File: src/rtl/rename_pkg.sv
// Shared rename constants used by the rename file and its commit queue.
// Both blocks are instantiated from these so name widths always agree.
package rename_pkg;

  localparam int NAME_WIDTH = 1;
  localparam int PHYS_REGS  = 1 << NAME_WIDTH;
  localparam int CQ_DEPTH   = 4;
  localparam int CQ_PTR_W   = $clog2(CQ_DEPTH);

endpackage

File: src/rtl/rename_commit_queue.sv
// In-order retirement queue for allocated physical names.
// Retires the oldest completed entry by driving the rename file free port.
module rename_commit_queue
  import rename_pkg::*;
#(
  parameter int name_width = NAME_WIDTH,
  parameter int depth      = CQ_DEPTH,
  parameter int ptr_width  = $clog2(depth)
) (
  input  logic                  CLK,
  input  logic                  RST,
  input  logic [name_width-1:0] ENQ_NAME,
  input  logic                  ENQ_E,
  output logic                  ENQ_READY,
  input  logic [name_width-1:0] DONE_NAME_1,
  input  logic                  DONE_E_1,
  input  logic [name_width-1:0] DONE_NAME_2,
  input  logic                  DONE_E_2,
  input  logic                  COMMIT_E,
  output logic                  COMMIT_READY,
  output logic [name_width-1:0] HEAD_NAME,
  output logic [name_width-1:0] NAME_F,
  output logic                  FE,
  output logic [ptr_width:0]    COUNT
);

  localparam logic [ptr_width:0] FULL_CNT = (ptr_width+1)'(depth);
  localparam logic [ptr_width-1:0] PTR_ONE = ptr_width'(1);

  logic [name_width-1:0] ent_name [depth];
  logic [depth-1:0]      ent_done;
  logic [depth-1:0]      ent_valid;

  logic [ptr_width-1:0]  head;
  logic [ptr_width-1:0]  tail;
  logic [ptr_width:0]    cnt;

  logic                  enq_fire;
  logic                  commit_fire;
  logic                  enq_hit;
  logic [depth-1:0]      done_hit;
  logic [ptr_width:0]    cnt_n;

  assign ENQ_READY    = (cnt != FULL_CNT);
  assign COMMIT_READY = (cnt != '0) && ent_done[head];
  assign HEAD_NAME    = (cnt != '0) ? ent_name[head] : '0;
  assign NAME_F       = HEAD_NAME;
  assign FE           = COMMIT_E && COMMIT_READY;
  assign COUNT        = cnt;

  assign enq_fire    = ENQ_E && ENQ_READY;
  assign commit_fire = FE;

  // Writeback racing its own allocate still marks the new entry done.
  assign enq_hit = (DONE_E_1 && (DONE_NAME_1 == ENQ_NAME))
                || (DONE_E_2 && (DONE_NAME_2 == ENQ_NAME));

  always_comb begin
    done_hit = '0;
    for (int i = 0; i < depth; i++) begin
      done_hit[i] = ent_valid[i]
        && ((DONE_E_1 && (DONE_NAME_1 == ent_name[i]))
         || (DONE_E_2 && (DONE_NAME_2 == ent_name[i])));
    end
  end

  always_comb begin
    cnt_n = cnt;
    if (enq_fire && !commit_fire)
      cnt_n = cnt + (ptr_width+1)'(1);
    else if (!enq_fire && commit_fire)
      cnt_n = cnt - (ptr_width+1)'(1);
  end

  always_ff @(posedge CLK or posedge RST) begin
    if (RST) begin
      head <= '0;
      tail <= '0;
      cnt  <= '0;
    end else begin
      cnt <= cnt_n;
      if (enq_fire)
        tail <= tail + PTR_ONE;
      if (commit_fire)
        head <= head + PTR_ONE;
    end
  end

  // Enqueue and retire never target the same slot: that needs full or empty.
  always_ff @(posedge CLK or posedge RST) begin
    if (RST) begin
      ent_done  <= '0;
      ent_valid <= '0;
      for (int i = 0; i < depth; i++)
        ent_name[i] <= '0;
    end else begin
      for (int i = 0; i < depth; i++) begin
        if (done_hit[i])
          ent_done[i] <= 1'b1;
        if (enq_fire && (tail == ptr_width'(i))) begin
          ent_name[i]  <= ENQ_NAME;
          ent_done[i]  <= enq_hit;
          ent_valid[i] <= 1'b1;
        end
        if (commit_fire && (head == ptr_width'(i))) begin
          ent_done[i]  <= 1'b0;
          ent_valid[i] <= 1'b0;
        end
      end
    end
  end

endmodule

File: config.mk
export PLATFORM = asap7
export DESIGN_NAME = rename_commit_queue
export DESIGN_NICKNAME = d
export VERILOG_FILES = /design/src/rtl/rename_pkg.sv /design/src/rtl/rename_commit_queue.sv
export SDC_FILE = /design/constraint.sdc
export NUM_CORES = 1
export LEC_CHECK = 0
export ABC_AREA = 1
export BUFFER_PORTS_ARGS = -buffer_cell BUFx2_ASAP7_75t_R
export CORE_MARGIN = 1.2
export CORE_UTILIZATION = 45
export CORNER = WC
export DETAILED_ROUTE_END_ITERATION = 16
export PLACE_DENSITY = 0.7
export SKIP_CTS_REPAIR_TIMING = 1
export SLEW_MARGIN = 0
export SYNTH_ARGS = -nofsm -noshare
export SYNTH_HDL_FRONTEND = slang
export SYNTH_SLANG_ARGS = --single-unit
File: constraint.sdc
# times in ps, capacitances in fF
create_clock -name CLK -period 439 [get_ports CLK]
set_input_delay 43.9 -clock CLK [delete_from_list [all_inputs] [get_ports CLK]]
set_output_delay 43.9 -clock CLK [all_outputs]
set_load 1 [all_outputs]
==> impl_metrics.toml, run 1 <==
[sta]
hold_viol = 0
fin_crit_sh_pct = 95.1
rsz0062_at_grt = "no"
tightest_slew_ps = 262
finalSetupViolCount = 0
fin_ws_ps = 21.5
maxSlewViolCount = 0
max_freq_mhz = 2400
slew-limit-headroom_pct = 18.2
clock_skew_ps = 7.10
layout_min_cycle_time_ps = 417

[routing]
ant_nets = 0
vias = 1357
firstDrtPassIters = 2
drt_iter0_markers = 24
wl_per_cell_microns = 1.43
wl_microns = 350
wl_m4_microns = 19
wl_m3_microns = 182
vias_per_cell = 5.56
drt-m2-wl_microns = 138
remaining_drc_errors = 0

[finish]
post_route_cells_drive_above_1_share_pct = 29.6
fin_cells = 244
area_growth_pct = 17.1
postLayoutCellArea_sq_um = 24.3
antenna_cells = 0
layout.nets = 206

[pwr]
p_int_uw = 170
irDropWorstVdd_mv = 2.03
p_per_area_nw_per_um2 = 12300
pwr-share-comb_pct = 61.7
switching_share_pct = 42.8
netSwitchingPower_uw = 127
p_leak_nw = 211
pwr-share-seq_pct = 29.8
clockPowerShare_pct = 8.5
power.total_uw = 297

[floorplanning]
start_util_pct = 47.7
die_w_microns = 9.19
rows = 24
core_area_sq_um = 43.4
ioPinCount = 17
die_h_microns = 9.19
die_area_sq_um = 84.4

[synthesis]
synthTopCellsByArea = "DFFASRHQNx1 (35%), AO21x1 (6.8%), INVx1 (5.9%), AOI21x1 (5.6%), NAND2x1 (5.5%)"
synth_area_sq_um = 20.7
synth.distinct_cells = 30
synth.avg_cell_area_sq_um = 0.131
synth_top_area_share_pct = 34.8
synth.largest_area_cell = "DFFASRHQNx1"
synth_seq_cells = 19
synthFlopType = "DFFASRHQNx1"
synthCells = 158
synth_most_common_cell = "INVx1"
ys_seq_area_share_pct = 34.8
yosys_warnings = 1
synth_top_cells_by_count = "INVx1 (28), DFFASRHQNx1 (19), AO21x1 (16)"
ys_async_sr_fraction_pct = 100

[clocking]
cts-root-buf = "BUFx2"
clk_latency_ps = 68
htree_levels = 1
cts_tree = "done"
cts_buffer_depth = 2
clkTransAtPathRegs_ps = 53
cts.sinks = 19
cts_inserted_buffers = 3

[critical_path]
cp.required_ps = 395
cp.arrival_ps = 374
start_kind = "register"
cp-end-kind = "primary output"
crit_fanout = 8
path_class = "reg2out"

[global_route]
grt_pass1_vias = 1306
grt_overflow_total = 0
grt_use_total_pct = 5.41
grt_pass1_wl_microns = 601
grt_max_degree = 20

[hold_path]
hold_class = "in2reg"

[status]
status = "complete, no violations"

[placed_design]
gp_congestion = 0.510
dp_cells = 239
placedInstanceArea_sq_um = 23.6
io_buffers = 16
place_hpwl_microns = 293
dp_slack_ps = 43.5

[flow_run]
max_cap_violations = 0
path summary, 6_finish.rpt:
check | from | endpoint | slack (ps) | cells past startpoint
hold / removal | ENQ_NAME | ent_name[1] | 7 | 2
max in group asynchronous | RST | ent_name[3] | 349 | 2
hold reg to reg | ent_valid[0] | ent_valid[0] | 86 | 1
setup reg to reg | COUNT[1] | ent_done[0] | 43 | 6
min in group asynchronous | RST | tail[1] | 34 | 2
setup / recovery | head[0] | FE | 22 | 7
placed cells by master, fill, tap and decap left out, types with 6 or more instances in the layout:
cell type	count
AND3x1	6
AO21x1	16
AOI21x1	10
BUFx2	20
DFFASRHQNx1	19
INVx1	27
NAND2x1	13
NOR2x1	12
NOR2x2	6
OA21x2	7
TIEHIx1	19
XOR2x2	7
per-layer routing:
layer	track usage (%)	share of wire [%]	up-vias
M7	0	0	-
M6	0	0	0
M5	1.58	2.9	0
M4	1.43	5.4	14
M3	11.3	52	63
M2	11.7	39	732
M1	-	-	548
critical path, stage by stage, from the launching register on:
cell         delay [ps]
DFFASRHQNx1          94
BUFx5                56
NOR2x2               23
INVx1                19
AOI21x1              21
OAI21x1              22
NOR2x2               35
BUFx3                37
power groups by stage:
stage	combinational (mW)	clock (mW)	sequential (mW)
3_5_place_dp	0.177	0	0.0929
6_report	0.183	0.0254	0.0886
2_1_floorplan	0.158	0	0.0910
3_3_place_gp	0.175	0	0.0921
4_1_cts	0.178	0.0260	0.0916
5_1_grt	0.194	0.0272	0.0904
cell families after synthesis:
kind of cell	share of synthesized area, %
simple gates	24.4
compound gates	21.6
buf+inv	11.1
flops	34.8
xor+xnor	7.88
other cells	0.211
flip-flops by register name, indices dropped and copies added (netlist names):
signal     count
ent_done       4
ent_valid      4
head           2
ent_name       4
COUNT          3
tail           2
final cells by class:
type	count	area, sq um
inverters	33	1.65
well taps	48	1.40
tie cells	19	0.831
fillers	221	19.1
clock buffers	4	0.423
multi-input cells	101	11.2
repair buffers	20	1.59
flip-flops and latches	19	7.20
stage by stage:
stage	hold WS, ps	setup TNS [ps]	utilization, %
after floorplan	54.5	0	-
after detailed placement	87.5	0	54.5
after CTS	6.14	-2.62	55.4
final	7.07	0	55.9
after global routing	2.35	0	55.9
after global placement	85.4	0	54.5
No activity file was read; power rests on OpenSTA's default activity.
==> inputs of run 2 (changes only) <==
==> constraint.sdc (replaced) <==
# times in ps, capacitances in fF
create_clock -name CLK -period 439 [get_ports CLK]
set_input_delay 65.85 -clock CLK [delete_from_list [all_inputs] [get_ports CLK]]
set_output_delay 65.85 -clock CLK [all_outputs]
set_load 1 [all_outputs]
==> impl_metrics.toml, run 2 (synthesis gave the netlist of run 1 again) <==
[status]
status = "complete, no violations"

[finish]
layout.nets = 214
antenna_cells = 0
reg_top3 = "ent_done x4, ent_name x4, ent_valid x4"
mostFrequentLayoutCells = "INVx1 (28), BUFx2 (28), DFFASRHQNx1 (19), TIEHIx1 (19), AO21x1 (16)"
utilization_pct = 57.3
area_growth_pct = 20.1
post_route_cells_drive_above_1_share_pct = 32.4

[clocking]
cts_inserted_buffers = 3
cts.sinks = 19
clk_latency_ps = 67
cts-root-buf = "BUFx2"
clkTransAtPathRegs_ps = 51
cts_buffer_depth = 2
cts_tree = "done"
htree_levels = 1

[hold_path]
hold_depth = 2
hold_class = "in2reg"

[routing]
vias_per_cell = 5.73
vias = 1445
remaining_drc_errors = 0
ant_nets = 0
wl_microns = 384
firstDrtPassIters = 2
drt_iter0_markers = 34
wl_per_cell_microns = 1.52

[global_route]
grt_use_total_pct = 5.65
grt_max_degree = 20
grt_overflow_total = 0
grt_pass1_wl_microns = 638
grt_pass1_vias = 1388

[floorplanning]
core_area_sq_um = 43.4
die_h_microns = 9.19
ioPinCount = 17
rows = 24
die_w_microns = 9.19
die_area_sq_um = 84.4
start_util_pct = 47.7

[critical_path]
cp_common_cell = "NOR2x2"
slowest_stage = "DFFASRHQNx1"
crit_fanout = 4
reg2regPathDepth = 11
crit_buf_inv = 3
start_kind = "register"
critPathMaxStageDelay_ps = 120
cp.arrival_ps = 361
cp.required_ps = 373
path_cells = "INVx3 > NOR2x2 > INVx1 > OAI21x1 > NOR2x2 > BUFx2"
path_class = "reg2out"
cp_num_cells = 6
cp-end-kind = "primary output"
crit_family = "flip-flops"

[placed_design]
io_buffers = 16
gp_congestion = 0.540
place_hpwl_microns = 307

[pwr]
power.total_uw = 308
irDropWorstVdd_mv = 2.60
p_per_area_nw_per_um2 = 12400
p_leak_nw = 220

[sta]
finalSetupViolCount = 0
clock_skew_ps = 7.54
tightest_slew_ps = 252
slew-limit-headroom_pct = 21.2
max_freq_mhz = 2340
layout_min_cycle_time_ps = 427
fin_tns_setup_ps = 0
hold_viol = 0
maxSlewViolCount = 0
fin_crit_sh_pct = 97.3

[flow_run]
max_cap_violations = 0
[run 2: path summary, 6_finish.rpt]
check	start	endpoint	slack, ps
max	COUNT[2]	FE	12
min	ENQ_NAME	ent_name[1]	31
max reg2reg	head[0]	COUNT[2]	25
min reg2reg	ent_valid[0]	ent_valid[0]	85
max in group asynchronous	RST	COUNT[2]	329
min in group asynchronous	RST	ent_name[1]	55
[run 2: worst register-to-register path, stage delays in order, from the launching register on]
cell and delay, ps:
DFFASRHQNx1 96, BUFx6f 43, NOR2x2 24, BUFx2 33, OAI21x1 20, AOI21x1 28
BUFx3 35, AOI21x1 25, NAND2x2 24, INVx2 17, OAI21x1 21, NAND2x2 21
[run 2: per-layer routing]
| layer | up-vias | routed length (microns) | GRT usage, % |
|---|---|---|---|
| M6 | 0 | 0 | 0 |
| M5 | 0 | 12 | 1.53 |
| M4 | 14 | 29 | 1.43 |
| M7 | - | 0 | 0 |
| M3 | 70 | 209 | 12.3 |
| M2 | 795 | 133 | 11.8 |
| M1 | 566 | - | - |
[run 2: cell type report]
cell class	instances	area, sq um
fillers	235	18.5
multi-input cells	101	11.3
flip-flops and latches	19	7.20
repair buffers	28	2.22
inverters	33	1.65
well taps	48	1.40
tie cells	19	0.831
clock buffers	4	0.292
[run 2: where the power goes]
group / switching, mW / internal (mW) / leakage, nW
registers: 0.0180 / 0.0707 / 48.3
clock network: 0.0117 / 0.00723 / 3.77
logic: 0.103 / 0.0967 / 168
[run 2: through the flow]
step	std cells	worst slack (ps)	hold WS, ps	area, sq um
6_report	252	11.9	30.6	24.9
4_1_cts	243	-25.2	29.9	23.9
3_3_place_gp	239	49.7	85.7	23.6
3_5_place_dp	239	43.8	85.2	23.6
2_1_floorplan	176	49.2	76.5	21.5
5_1_grt	252	-0.429	27.4	24.9
==> inputs of run 3 (changes only) <==
- PLACE_DENSITY: 0.7 -> 0.66
==> impl_metrics.toml, run 3 (synthesis gave the netlist of run 1 again) <==
[sta]
clock_skew_ps = 7.89
whs_ps = 29.0
hold_viol = 0
slew-limit-headroom_pct = 20.2
fin_crit_sh_pct = 96.5
max_freq_mhz = 2360
rsz0062_at_grt = "no"
tightest_slew_ps = 255
finalSetupViolCount = 0
layout_min_cycle_time_ps = 424
maxSlewViolCount = 0
fin_tns_setup_ps = 0

[critical_path]
crit_buf_inv = 3
reg2regPathDepth = 9
crit_fanout = 8
crit_family = "flip-flops"
path_cells = "BUFx6f > INVx8 > NOR2x2 > AO22x1 > OA21x2 > BUFx3"
slowest_stage = "DFFASRHQNx1"
cp-end-kind = "primary output"
start_kind = "register"
cp_num_cells = 6
cp.arrival_ps = 358
cp.required_ps = 373
path_class = "reg2out"
critPathMaxStageDelay_ps = 101

[finish]
mostFrequentLayoutCells = "INVx1 (28), BUFx2 (25), DFFASRHQNx1 (19), TIEHIx1 (19), AO21x1 (16)"
reg_top3 = "ent_done x4, ent_name x4, ent_valid x4"
num-fill-cells = 254
area_growth_pct = 19.4
post_route_cells_drive_above_1_share_pct = 31.7
fin_cells = 250
utilization_pct = 57.0
antenna_cells = 0
layout.nets = 212
final_common_cell = "INVx1"

[floorplanning]
ioPinCount = 17
core_area_sq_um = 43.4
die_h_microns = 9.19
die_area_sq_um = 84.4
die_w_microns = 9.19
rows = 24
start_util_pct = 47.7

[hold_path]
hold_class = "in2reg"
hold_depth = 2

[global_route]
grt.busiest_layer = "M2"
grt_use_m4_pct = 1.47
grt_max_degree = 20
grt_pass1_wl_microns = 613
gr-usage-m2_pct = 11.9
grt_use_total_pct = 5.55
m3_usage_pct = 11.7
grt_overflow_total = 0
grt_pass1_vias = 1305

[clocking]
cts-root-buf = "BUFx2"
clkTransAtPathRegs_ps = 51
clk_latency_ps = 68
cts_tree = "done"
cts_inserted_buffers = 3
cts.sinks = 19
htree_levels = 1
cts_buffer_depth = 2

[routing]
vias_per_cell = 5.57
drt-m2-wl_microns = 130
wl_per_cell_microns = 1.46
remaining_drc_errors = 0
wl_microns = 364
wl_m4_microns = 31
wl_m3_microns = 190
ant_nets = 0
drt_iter0_markers = 6
vias = 1393
firstDrtPassIters = 3

[pwr]
p_per_area_nw_per_um2 = 12300
p_leak_nw = 218
irDropWorstVdd_mv = 2.27

[status]
status = "complete, no violations"

[placed_design]
dp_cells = 239
place_hpwl_microns = 305
io_buffers = 16
gp_congestion = 0.516

[flow_run]
max_cap_violations = 0
==> run 3: cell count changes in the layout (fill, tap and decap cells not counted), sizes merged <==
| cell | previous run | this run |
|---|---|---|
| BUF | 32 | 30 |
==> run 3: area by class of cell <==
class | instances | area [sq um] | share of cell area (%)
sequential | 19 | 7.20 | 29.1
inverter | 33 | 1.65 | 6.66
multi-input combinational | 101 | 11.3 | 45.6
clock buffer | 4 | 0.292 | 1.18
timing repair buffer | 26 | 2.08 | 8.43
tap | 48 | 1.40 | 5.66
tie | 19 | 0.831 | 3.36
==> run 3: layer usage <==
| metal | vias up | share of wire, % |
|---|---|---|
| M1 | 561 | - |
| M2 | 756 | 36 |
| M3 | 58 | 52 |
| M4 | 18 | 8.5 |
| M5 | 0 | 3.0 |
| M6 | 0 | 0 |
| M7 | - | 0 |
==> run 3: power breakdown <==
part	leakage, nW	internal [mW]	switching [mW]
clock network	3.77	0.00723	0.0118
logic	166	0.0959	0.102
registers	48.3	0.0706	0.0178
==> run 3: final timing paths <==
kind / from / slack [ps] / to
setup / recovery: head[0] / 15 / NAME_F
hold / removal: ENQ_NAME / 29 / ent_name[1]
setup reg to reg: head[0] / 27 / COUNT[0]
hold reg to reg: ent_valid[0] / 86 / ent_valid[0]
max in group asynchronous: RST / 328 / COUNT[0]
min in group asynchronous: RST / 56 / ent_name[0]
==> run 3: metrics by stage <==
step                worst slack (ps)  cell area (sq um)  power (mW)
global placement                50.2               23.6       0.268
finish                          15.2               24.7       0.305
CTS                            -23.1               23.9       0.289
floorplan                       49.2               21.5       0.249
detailed placement              44.6               23.6       0.270
global route                    1.19               24.7       0.320
